### src/rtl/x_mux_trigger_sweep_ctrl.sv
// x_mux_trigger_sweep_ctrl
//
// Steps the delay-line mux select across a programmed tap range. At every
// tap the select is held for SETTLE cycles so the delay line can settle.
// Trigger hits are then counted over WINDOW cycles, and the per-tap count is
// offered on a valid/ready result stream.
//
// Ports:
//   i_clk, i_nrst         system clock (rising edge), async active-low reset
//   i_start               start a sweep (only honoured in IDLE)
//   i_abort               synchronous abort, any state
//   i_first, i_last       tap range, captured on an accepted start
//   i_hit                 synchronous trigger observation
//   o_sel                 tap select to the mux
//   o_busy                sweep in progress (SETTLE/SAMPLE/REPORT)
//   o_done                one-cycle pulse at normal sweep completion
//   o_res_valid/i_res_ready, o_res_tap, o_res_count   per-tap result stream
module x_mux_trigger_sweep_ctrl #(
    parameter int SEL_W  = 5,
    parameter int SETTLE = 4,
    parameter int WINDOW = 16,
    parameter int CNT_W  = 8
) (
    input  logic             i_clk,
    input  logic             i_nrst,
    input  logic             i_start,
    input  logic             i_abort,
    input  logic [SEL_W-1:0] i_first,
    input  logic [SEL_W-1:0] i_last,
    input  logic             i_hit,
    output logic [SEL_W-1:0] o_sel,
    output logic             o_busy,
    output logic             o_done,
    output logic             o_res_valid,
    input  logic             i_res_ready,
    output logic [SEL_W-1:0] o_res_tap,
    output logic [CNT_W-1:0] o_res_count
);

    typedef enum logic [1:0] {
        S_IDLE,
        S_SETTLE,
        S_SAMPLE,
        S_REPORT
    } state_t;

    // Down-counters are loaded with N-1 and the state ends when they reach 0.
    // This gives exactly N edges in SETTLE and in SAMPLE.
    localparam int ST_W = (SETTLE > 1) ? $clog2(SETTLE) : 1;
    localparam int WN_W = (WINDOW > 1) ? $clog2(WINDOW) : 1;
    localparam logic [ST_W-1:0] SETTLE_LOAD = ST_W'(SETTLE - 1);
    localparam logic [WN_W-1:0] WINDOW_LOAD = WN_W'(WINDOW - 1);

    state_t             state_q, state_d;
    logic [SEL_W-1:0]   sel_q, sel_d;        // also holds the captured first tap
    logic [SEL_W-1:0]   last_q, last_d;
    logic [ST_W-1:0]    settle_q, settle_d;
    logic [WN_W-1:0]    win_q, win_d;
    logic [CNT_W-1:0]   hit_q, hit_d;
    logic               busy_q, busy_d;
    logic               done_q, done_d;
    logic               res_valid_q, res_valid_d;
    logic [SEL_W-1:0]   res_tap_q, res_tap_d;
    logic [CNT_W-1:0]   res_count_q, res_count_d;
    logic [CNT_W-1:0]   hit_now;

    // State register.
    // NOTE: sequential state uses non-blocking (<=) so every flop samples
    // pre-edge values regardless of statement order.
    always_ff @(posedge i_clk or negedge i_nrst) begin
        if (!i_nrst) begin
            state_q     <= S_IDLE;
            sel_q       <= '0;
            last_q      <= '0;
            settle_q    <= '0;
            win_q       <= '0;
            hit_q       <= '0;
            busy_q      <= 1'b0;
            done_q      <= 1'b0;
            res_valid_q <= 1'b0;
            res_tap_q   <= '0;
            res_count_q <= '0;
        end else begin
            state_q     <= state_d;
            sel_q       <= sel_d;
            last_q      <= last_d;
            settle_q    <= settle_d;
            win_q       <= win_d;
            hit_q       <= hit_d;
            busy_q      <= busy_d;
            done_q      <= done_d;
            res_valid_q <= res_valid_d;
            res_tap_q   <= res_tap_d;
            res_count_q <= res_count_d;
        end
    end

    // Next-state and datapath.
    // NOTE: every variable gets a default at the top so no path leaves it
    // unassigned, which would infer a latch.
    always_comb begin
        state_d     = state_q;
        sel_d       = sel_q;
        last_d      = last_q;
        settle_d    = settle_q;
        win_d       = win_q;
        hit_d       = hit_q;
        done_d      = 1'b0;
        res_valid_d = res_valid_q;
        res_tap_d   = res_tap_q;
        res_count_d = res_count_q;

        // The count saturates at all-ones.
        hit_now = hit_q;
        if (i_hit && (hit_q != '1)) begin
            hit_now = hit_q + CNT_W'(1);
        end

        unique case (state_q)
            S_IDLE: begin
                if (i_start) begin
                    if (i_first <= i_last) begin
                        sel_d    = i_first;
                        last_d   = i_last;
                        settle_d = SETTLE_LOAD;
                        state_d  = S_SETTLE;
                    end else begin
                        // An empty range completes at once and produces no result.
                        done_d = 1'b1;
                    end
                end
            end
            S_SETTLE: begin
                if (settle_q == '0) begin
                    hit_d   = '0;
                    win_d   = WINDOW_LOAD;
                    state_d = S_SAMPLE;
                end else begin
                    settle_d = settle_q - ST_W'(1);
                end
            end
            S_SAMPLE: begin
                hit_d = hit_now;
                if (win_q == '0) begin
                    // The final window edge's hit is included in the result.
                    res_valid_d = 1'b1;
                    res_tap_d   = sel_q;
                    res_count_d = hit_now;
                    state_d     = S_REPORT;
                end else begin
                    win_d = win_q - WN_W'(1);
                end
            end
            S_REPORT: begin
                if (i_res_ready) begin
                    res_valid_d = 1'b0;
                    if (sel_q == last_q) begin
                        done_d  = 1'b1;
                        state_d = S_IDLE;
                    end else begin
                        // No wrap possible: sel_q < last_q here.
                        sel_d    = sel_q + SEL_W'(1);
                        settle_d = SETTLE_LOAD;
                        state_d  = S_SETTLE;
                    end
                end
            end
            default: state_d = S_IDLE;
        endcase

        // Abort overrides everything. A concurrent handshake still counts as
        // transferred, a concurrent start is dropped, and o_sel is held.
        if (i_abort) begin
            state_d     = S_IDLE;
            sel_d       = sel_q;
            last_d      = last_q;
            res_valid_d = 1'b0;
            done_d      = 1'b0;
        end

        busy_d = (state_d != S_IDLE);
    end

    // Outputs: registered state straight to the ports.
    always_comb begin
        o_sel       = sel_q;
        o_busy      = busy_q;
        o_done      = done_q;
        o_res_valid = res_valid_q;
        o_res_tap   = res_tap_q;
        o_res_count = res_count_q;
    end

endmodule
### config.mk
export PLATFORM = ihp-sg13g2
export DESIGN_NAME = x_mux_trigger_sweep_ctrl
export DESIGN_NICKNAME = d
export VERILOG_FILES = /design/src/rtl/x_mux_trigger_sweep_ctrl.sv
export SDC_FILE = /design/constraint.sdc
export NUM_CORES = 1
export LEC_CHECK = 0
export ABC_AREA = 1
export BUFFER_PORTS_ARGS = -buffer_cell sg13g2_buf_2
export CELL_PAD_IN_SITES_DETAIL_PLACEMENT = 1
export CELL_PAD_IN_SITES_GLOBAL_PLACEMENT = 1
export CORE_MARGIN = 20
export CORE_UTILIZATION = 40
export CTS_BUF_LIST = sg13g2_buf_8
export DETAILED_ROUTE_END_ITERATION = 8
export GPL_ROUTABILITY_DRIVEN = 0
export PLACE_DENSITY = 0.71
export SYNTH_ARGS = -nofsm -noshare
export SYNTH_HDL_FRONTEND = slang
export SYNTH_SLANG_ARGS = --single-unit
export TNS_END_PERCENT = 50
### constraint.sdc
create_clock -name i_clk -period 1.5 [get_ports i_clk]
set_clock_uncertainty 0.05 [all_clocks]
set_input_delay 0.225 -clock i_clk [delete_from_list [all_inputs] [get_ports i_clk]]
set_output_delay 0.225 -clock i_clk [all_outputs]
set_load 0.1 [all_outputs]
==> flow_metrics.py, run 1 <==
metrics = {
    "clocking": {
        "cts.sinks": 42,
        "cts_root_buffer": "buf_8",
        "cts_resized": 0,
        "cts_tree": "done",
        "cts_buffers": 9,
        "ctsHoldBuffers": 0,
        "path_clk_slew_ps": 30,
        "clockBufferDepth": 2,
        "htree_levels": 3,
        "cts_setup_buffers": 0,
        "insertion_delay_ps": 170,
    },
    "floorplan": {
        "row_count": 25,
        "design.die.area_um2": 19500,
        "boundaryPins": 37,
        "die_width_um": 140,
        "start_util": 0.423,
        "die_y_um": 140,
        "core_area_um2": 9390,
        "tap-cell-count": 0,
    },
    "run_status": {
        "status": "finished clean",
    },
    "sta": {
        "rsz0062_at_grt": "no",
        "fin_crit_ps": 1340,
        "fin_tns_setup_ps": 0,
        "drv_fanout": 0,
        "worst_slew_pin_slew_ps": 262,
        "max_freq_mhz": 747,
        "slew_viol_final": 0,
        "period_share": 0.892,
        "setup_viol_count_final": 0,
        "whs_ps": 123,
        "hold_viol": 0,
        "slew_headroom": 0.895,
    },
    "detailed_routing": {
        "vias": 1868,
        "drt_pass1_iterations": 4,
        "drc": 0,
        "wl_per_cell_um": 23.1,
        "ant_nets": 0,
        "initialDrtViolationCount": 91,
        "finalWirelength_mm": 7.61,
        "drt-vias-per-instance": 5.68,
    },
    "synthesis": {
        "yosysWarnings": 1,
        "ys_seq_elements": 42,
        "synth_area_um2": 3980,
        "yosysSeqAreaShare": 0.518,
        "synth.avg_cell_area_um2": 14.8,
        "synthDistinctLibCells": 23,
        "synthesis.nets": 284,
        "syn_inst": 268,
    },
    "worst_setup_path": {
        "cp_data_arrival_time_ps": 1330,
        "path_max_fanout": 8,
        "crit_path_end_kind": "register",
        "r2r_slack_ps": 160,
        "critPathLaunchType": "register",
        "cp.required_ps": 1500,
        "worst-setup-path-type": "reg -> reg",
    },
    "layout": {
        "areaGrowthSynthToFinish_pct": 15.3,
        "fillCellCount": 681,
        "layout_commonest_cell": "nand2_1",
        "nNetsFinal": 341,
        "num_antenna_cells": 0,
        "regArea_um2": 2060,
        "multi_input_area_um2": 1610,
        "drive_above_1_share": 0.182,
        "instances_no_fill": 329,
        "mostFrequentLayoutCells": "nand2_1 (68), dfrbpq_1 (42), inv_1 (41)",
    },
    "global_routing": {
        "gr-usage-all-layers": 0.0572,
        "metal3_usage": 0.101,
        "grt_pass1_vias": 2071,
        "grt_max_degree": 9,
        "use_metal4": 0,
        "grt_pass1_wl_mm": 12.5,
        "busiest_layer": "Metal2",
        "antenna_found_initial": 0,
        "metal2_usage": 0.131,
        "overflow": 0,
    },
    "power_and_ir_drop": {
        "power_density_nw_per_um2": 932,
        "max-vdd-ir-drop_uv": 6290,
        "p_leak_uw": 0.291,
    },
    "min_path": {
        "hold_class": "in -> reg",
    },
    "run": {
        "maxCapViolCount": 0,
    },
    "placed_design": {
        "dp.cells": 314,
        "hpwl_mm": 6.10,
        "io_buffers": 36,
    },
}
-- synth_stat cells (all sizes together) --
library cell,instances,area [um2]
a21oi,10,90.7
a22oi,6,65.1
and2,2,18.1
buf,6,81.6
dfrbpq,42,2060
inv,39,223
mux2,4,72.6
nand2,72,537
nand3,21,191
nand4,8,87.1
nor2,23,181
nor3,3,41.7
o21ai,24,218
or2,1,9.07
xnor2,6,87.1
xor2,1,14.5
-- final timing paths --
| path | cells past startpoint | end | start |
|---|---|---|---|
| setup reg to reg | 9 | o_res_tap[2]$_DFFE_PN0P_ | win_q[0]$_DFFE_PN0P_ |
| max in group asynchronous | 3 | last_q[4]$_DFFE_PN0P_ | i_nrst |
| setup / recovery | 9 | o_res_tap[2]$_DFFE_PN0P_ | win_q[0]$_DFFE_PN0P_ |
| hold / removal | 2 | o_res_valid$_DFFE_PN0P_ | i_abort |
| min in group asynchronous | 2 | o_sel[1]$_DFFE_PN0P_ | i_nrst |
| hold reg to reg | 2 | o_res_count[5]$_DFFE_PN0P_ | o_res_count[5]$_DFFE_PN0P_ |
-- logic make-up (layout without fill, tap and decap cells) --
| kind of cell | after synthesis | in the layout | synth area share |
|---|---|---|---|
| simple gates | 130 | 130 | 0.268 |
| compound gates | 40 | 40 | 0.0940 |
| xor+xnor | 7 | 7 | 0.0256 |
| mux | 4 | 4 | 0.0183 |
| flops | 42 | 42 | 0.518 |
| buf+inv | 45 | 106 | 0.0767 |
-- area by class of cell --
type / instances / share of cell area
clock buffers: 9 / 0.0463
clock inverters: 6 / 0.00713
inverters: 39 / 0.0487
multi-input cells: 181 / 0.352
flip-flops and latches: 42 / 0.449
repair buffers: 52 / 0.0970
-- through the flow --
| stage | setup WS (ps) | area [um2] | util | power [uW] |
|---|---|---|---|---|
| floorplan | 113 | 3980 | - | 3210 |
| global placement | 209 | 4340 | 0.462 | 3530 |
| detailed placement | 188 | 4340 | 0.462 | 3550 |
| CTS | 155 | 4580 | 0.488 | 4310 |
| global route | 42.0 | 4580 | 0.488 | 4480 |
| finish | 162 | 4580 | 0.488 | 4270 |
-- flip-flops by register name, summed over array words and instances (netlist names) --
signal / flops
last_q: 5
hit_q: 8
o_res_count: 8
settle_q: 2
o_sel: 5
win_q: 4
o_done: 1
o_res_tap: 5
state_q: 2
o_res_valid: 1
o_busy: 1
-- power by group --
part | switching [uW] | internal [uW]
registers | 180 | 2000
logic | 1000 | 332
clock network | 299 | 453
-- layer usage --
metal / vias to the layer above / part of all wire / routed length, um
Metal2: 844 / 0.51 / 3860
Metal3: 4 / 0.49 / 3740
Metal5: - / 0 / 0
Metal1: 1020 / - / -
Metal4: 0 / 0.0026 / 20
-- critical path: stages (launching register included) --
cell and delay, ps:
dfrbpq_1 180, inv_1 60, nand2_1 90, nor2_2 70, inv_1 60, nor3_2 200, buf_2 210, buf_1 170
nor2_1 60, a21oi_1 60
Note: power is estimated with default switching activity, not from simulation.
==> inputs of run 2 (changes only) <==
--- a/config.mk
+++ b/config.mk
@@ -14,6 +14,7 @@
 export CTS_BUF_LIST = sg13g2_buf_8
 export DETAILED_ROUTE_END_ITERATION = 8
 export GPL_ROUTABILITY_DRIVEN = 0
+export MAX_ROUTING_LAYER = Metal4
 export PLACE_DENSITY = 0.71
 export SYNTH_ARGS = -nofsm -noshare
 export SYNTH_HDL_FRONTEND = slang
==> constraint.sdc (replaced) <==
create_clock -name i_clk -period 1.6 [get_ports i_clk]
set_clock_uncertainty 0.05 [all_clocks]
set_input_delay 0.24 -clock i_clk [delete_from_list [all_inputs] [get_ports i_clk]]
set_output_delay 0.24 -clock i_clk [all_outputs]
set_load 0.1 [all_outputs]
==> run 2 against run 1 <==
Against the previous run: sequential share of layout area is 0.14 points higher; wire length grew 2.4%; global-route usage rose by 2.3 points; register-to-register slack improved by 100 ps; clock power shrank 6.5%; power is 6.1% lower; fmax about the same.
==> flow_metrics.py, run 2 (synthesis gave the netlist of run 1 again) <==
metrics = {
    "sta": {
        "fin_tns_setup_ps": 0,
        "slew_headroom": 0.890,
        "max_freq_mhz": 747,
        "period_share": 0.836,
        "slew_viol_final": 0,
        "worst_slew_pin_slew_ps": 276,
        "hold_viol": 0,
        "rsz0062_at_grt": "no",
        "drv_fanout": 0,
        "setup_viol_count_final": 0,
        "fin_crit_ps": 1340,
    },
    "detailed_routing": {
        "drt_pass1_iterations": 4,
        "drt-vias-per-instance": 5.78,
        "drc": 0,
        "initialDrtViolationCount": 61,
        "wl_per_cell_um": 23.8,
        "ant_nets": 0,
        "vias": 1890,
        "finalWirelength_mm": 7.79,
    },
    "placed_design": {
        "placed_area_um2": 4320,
        "hpwl_mm": 6.24,
        "io_buffers": 36,
    },
    "floorplan": {
        "tap-cell-count": 0,
        "core_area_um2": 9390,
        "die_y_um": 140,
        "boundaryPins": 37,
        "start_util": 0.423,
        "row_count": 25,
        "die_width_um": 140,
        "design.die.area_um2": 19500,
    },
    "power_and_ir_drop": {
        "p_leak_uw": 0.290,
        "max-vdd-ir-drop_uv": 10900,
        "power_density_nw_per_um2": 878,
        "power.switching_uw": 1400,
        "p_int_uw": 2610,
        "clkPwrFrac": 0.175,
        "switching_share": 0.348,
        "pwr-share-comb": 0.312,
        "pwr-share-seq": 0.513,
    },
    "worst_setup_path": {
        "cp_data_arrival_time_ps": 1330,
        "cp.required_ps": 1600,
        "critPathLaunchType": "register",
        "path_max_fanout": 8,
        "crit_path_end_kind": "register",
        "worst-setup-path-type": "reg -> reg",
    },
    "layout": {
        "regArea_um2": 2060,
        "layout_commonest_cell": "nand2_1",
        "num_antenna_cells": 0,
        "nNetsFinal": 339,
        "drive_above_1_share": 0.183,
        "areaGrowthSynthToFinish_pct": 14.9,
        "finalInstanceArea_um2": 4570,
        "mostFrequentLayoutCells": "nand2_1 (68), dfrbpq_1 (42), inv_1 (41)",
        "fillCellCount": 680,
        "multi_input_area_um2": 1610,
    },
    "run": {
        "maxCapViolCount": 0,
    },
    "global_routing": {
        "gr-usage-all-layers": 0.0801,
        "antenna_found_initial": 0,
        "grt_max_degree": 9,
        "overflow": 0,
        "grt_pass1_wl_mm": 12.6,
        "grt_pass1_vias": 2089,
    },
    "clocking": {
        "clockBufferDepth": 2,
        "htree_levels": 3,
        "cts_buffers": 9,
        "cts_tree": "done",
        "ctsHoldBuffers": 0,
        "insertion_delay_ps": 170,
        "cts_setup_buffers": 0,
        "path_clk_slew_ps": 30,
        "cts_root_buffer": "buf_8",
        "cts.sinks": 42,
        "cts_resized": 0,
    },
    "run_status": {
        "status": "finished clean",
    },
    "min_path": {
        "hold_class": "in -> reg",
    },
}
==> run 2: cell count changes in the layout (fill, tap and decap cells not counted) <==
cell / change
buf_1: -2
==> run 2: worst paths after layout <==
path | slack (ps) | startpoint | depth (start not counted) | end
min in group asynchronous | 250 | i_nrst | 1 | o_res_count[3]$_DFFE_PN0P_
worst min register to register | 240 | o_res_count[5]$_DFFE_PN0P_ | 2 | o_res_count[5]$_DFFE_PN0P_
worst max-delay path | 260 | state_q[1]$_DFF_PN0_ | 8 | o_res_tap[4]$_DFFE_PN0P_
worst max register to register | 260 | state_q[1]$_DFF_PN0_ | 8 | o_res_tap[4]$_DFFE_PN0P_
max in group asynchronous | 810 | i_nrst | 3 | last_q[0]$_DFFE_PN0P_
worst min-delay path | 140 | i_abort | 2 | o_res_valid$_DFFE_PN0P_
==> run 2: metal layers <==
layer	vias to the layer above	wire length [um]	track usage
Metal1	1014	-	-
Metal2	858	3970	0.135
Metal3	18	3710	0.0993
Metal4	0	103	0
Metal5	-	0	-
==> run 2: worst max-delay path: stages (launching register included) <==
cell,delay [ps]
dfrbpq_1,230
inv_2,40
nor2_2,160
inv_4,90
nor3_2,180
buf_2,180
buf_1,170
nor2_1,60
a21oi_1,60
==> run 2: area by class of cell <==
class | instances | area share
repair buffers | 50 | 0.0941
inverters | 39 | 0.0488
clock inverters | 6 | 0.00715
multi-input cells | 181 | 0.353
clock buffers | 9 | 0.0465
flip-flops and latches | 42 | 0.450
==> run 2: metrics by stage <==
stage	total power [uW]	util	std cells	hold slack, ps	setup WS [ps]
5_1_grt	4220	0.487	327	126	114
3_3_place_gp	3310	0.460	312	236	305
3_5_place_dp	3340	0.460	312	240	248
6_report	4010	0.487	327	137	262
4_1_cts	4060	0.487	327	130	235
2_1_floorplan	3010	-	268	226	213
==> run 2: power by group through the flow <==
stage / clock, uW / combinational, uW / sequential, uW
6_report: 703 / 1250 / 2060
5_1_grt: 769 / 1360 / 2090
4_1_cts: 729 / 1270 / 2060
3_5_place_dp: 0 / 1270 / 2070
3_3_place_gp: 0 / 1240 / 2070
2_1_floorplan: 0 / 422 / 2590
==> inputs of run 3 (changes only) <==
==> constraint.sdc (replaced) <==
create_clock -name i_clk -period 1.25 [get_ports i_clk]
set_clock_uncertainty 0.05 [all_clocks]
set_input_delay 0.1875 -clock i_clk [delete_from_list [all_inputs] [get_ports i_clk]]
set_output_delay 0.1875 -clock i_clk [all_outputs]
set_load 0.1 [all_outputs]
==> run 3 against run 2 <==
Against the previous run: design area grew 3.1%; power is 30% higher; critical path depth stayed put; first-iteration DRC count rose by 46%; critical path type unchanged.
==> flow_metrics.py, run 3 (synthesis gave the netlist of run 1 again) <==
metrics = {
    "run_status": {
        "status": "finished clean",
    },
    "layout": {
        "nNetsFinal": 352,
        "num_antenna_cells": 0,
        "fillCellCount": 670,
        "mostFrequentLayoutCells": "nand2_1 (68), buf_2 (47), inv_1 (41)",
        "drive_above_1_share": 0.232,
        "layout_commonest_cell": "nand2_1",
        "final_core_util": 0.501,
        "areaGrowthSynthToFinish_pct": 18.4,
        "finalInstanceArea_um2": 4710,
    },
    "worst_setup_path": {
        "path_max_fanout": 4,
        "crit_path_end_kind": "register",
        "cp.required_ps": 1250,
        "crit_path_max_incr_delay_ps": 210,
        "crit_slowest_cell": "dfrbpq_1",
        "crit_path_cell_trace": "nand2_2 -> nor2_1 -> nand2_2 -> nand3_1 -> nor2_1 -> nand2_1 -> xnor2_1 -> o21ai_1",
        "cp_num_buf_inv": 0,
        "crit_family": "simple AND/OR/NAND/NOR gates",
        "worst-setup-path-type": "reg -> reg",
        "critPathLaunchType": "register",
        "cp_data_arrival_time_ps": 1150,
    },
    "sta": {
        "max_freq_mhz": 869,
        "hold_viol": 0,
        "rsz0062_at_grt": "yes",
        "period_share": 0.920,
        "slew_headroom": 0.913,
        "worst_slew_pin_slew_ps": 219,
        "timing.final.ws_setup_ps": 99.5,
        "fin_crit_ps": 1150,
        "slew_viol_final": 0,
        "drv_fanout": 0,
        "setup_viol_count_final": 0,
    },
    "clocking": {
        "clockBufferDepth": 2,
        "insertion_delay_ps": 180,
        "cts_tree": "done",
        "ctsHoldBuffers": 0,
        "cts.sinks": 42,
        "htree_levels": 3,
        "cts_buffers": 9,
        "path_clk_slew_ps": 30,
        "cts_root_buffer": "buf_8",
    },
    "power_and_ir_drop": {
        "pwr-share-comb": 0.315,
        "clkPwrFrac": 0.176,
        "p_leak_uw": 0.283,
        "p_int_uw": 3390,
        "power_density_nw_per_um2": 1100,
        "switching_share": 0.348,
        "pwr-share-seq": 0.509,
        "power.switching_uw": 1810,
        "max-vdd-ir-drop_uv": 10700,
    },
    "floorplan": {
        "boundaryPins": 37,
        "row_count": 25,
        "die_width_um": 140,
        "start_util": 0.423,
        "tap-cell-count": 0,
        "core_area_um2": 9390,
        "die_y_um": 140,
        "design.die.area_um2": 19500,
    },
    "global_routing": {
        "gr-usage-all-layers": 0.0815,
        "antenna_found_initial": 0,
        "overflow": 0,
        "grt_pass1_wl_mm": 12.8,
        "grt_pass1_vias": 2151,
        "grt_max_degree": 9,
    },
    "placed_design": {
        "hpwl_mm": 6.20,
        "placed_area_um2": 4420,
        "io_buffers": 36,
        "pre_cts_ws_ps": 20.5,
    },
    "detailed_routing": {
        "finalWirelength_mm": 7.91,
        "wl_per_cell_um": 23.2,
        "initialDrtViolationCount": 89,
        "vias": 1910,
        "drt-vias-per-instance": 5.60,
        "drt_pass1_iterations": 4,
        "drc": 0,
        "ant_nets": 0,
    },
    "min_path": {
        "hold_class": "in -> reg",
    },
    "run": {
        "maxCapViolCount": 0,
    },
}
==> run 3: worst paths after layout <==
path,cells after the start,slack (ps),endpoint,from
max in group asynchronous,3,600,o_res_count[2]$_DFFE_PN0P_,i_nrst
setup reg to reg,8,100,hit_q[4]$_DFFE_PN0P_,hit_q[3]$_DFFE_PN0P_
hold reg to reg,2,250,o_res_count[5]$_DFFE_PN0P_,o_res_count[5]$_DFFE_PN0P_
setup / recovery,8,100,hit_q[4]$_DFFE_PN0P_,hit_q[3]$_DFFE_PN0P_
min in group asynchronous,1,170,o_res_tap[4]$_DFFE_PN0P_,i_nrst
hold / removal,2,100,o_res_valid$_DFFE_PN0P_,i_abort
==> run 3: layout make-up <==
cell class	instances	area [um2]	share of cell area
inverters	39	225	0.0478
clock inverters	7	38.1	0.00809
flip-flops and latches	42	2070	0.439
repair buffers	63	550	0.117
clock buffers	9	212	0.0451
multi-input cells	181	1610	0.343
==> run 3: through the flow <==
step | std cells | total power, uW | hold WS (ps) | setup TNS (ps)
after floorplan | 268 | 3870 | 190 | 0
after global placement | 322 | 4270 | 232 | 0
after detailed placement | 322 | 4310 | 237 | 0
after CTS | 338 | 5240 | 91.4 | 0
after global routing | 341 | 5450 | 87.3 | -129
final | 341 | 5200 | 96.6 | 0
==> run 3: power groups by stage <==
stage / Clock (uW) / Sequential (uW) / Combinational [uW]
floorplan: 0 / 3330 / 537
global placement: 0 / 2650 / 1620
detailed placement: 0 / 2660 / 1640
CTS: 941 / 2650 / 1650
global route: 998 / 2680 / 1770
finish: 915 / 2640 / 1640
==> run 3: per-layer routing <==
layer / GRT usage / wire (um) / vias up
Metal1: - / - / 1042
Metal5: - / 0 / -
Metal3: 0.0982 / 3710 / 12
Metal2: 0.141 / 4150 / 856
Metal4: 0 / 49 / 0
==> run 3: what timing repair did <==
item | CTS | global route
gates resized for setup | 0 | 7
setup buffers | 0 | 3
setup endpoints to repair | 0 | 22
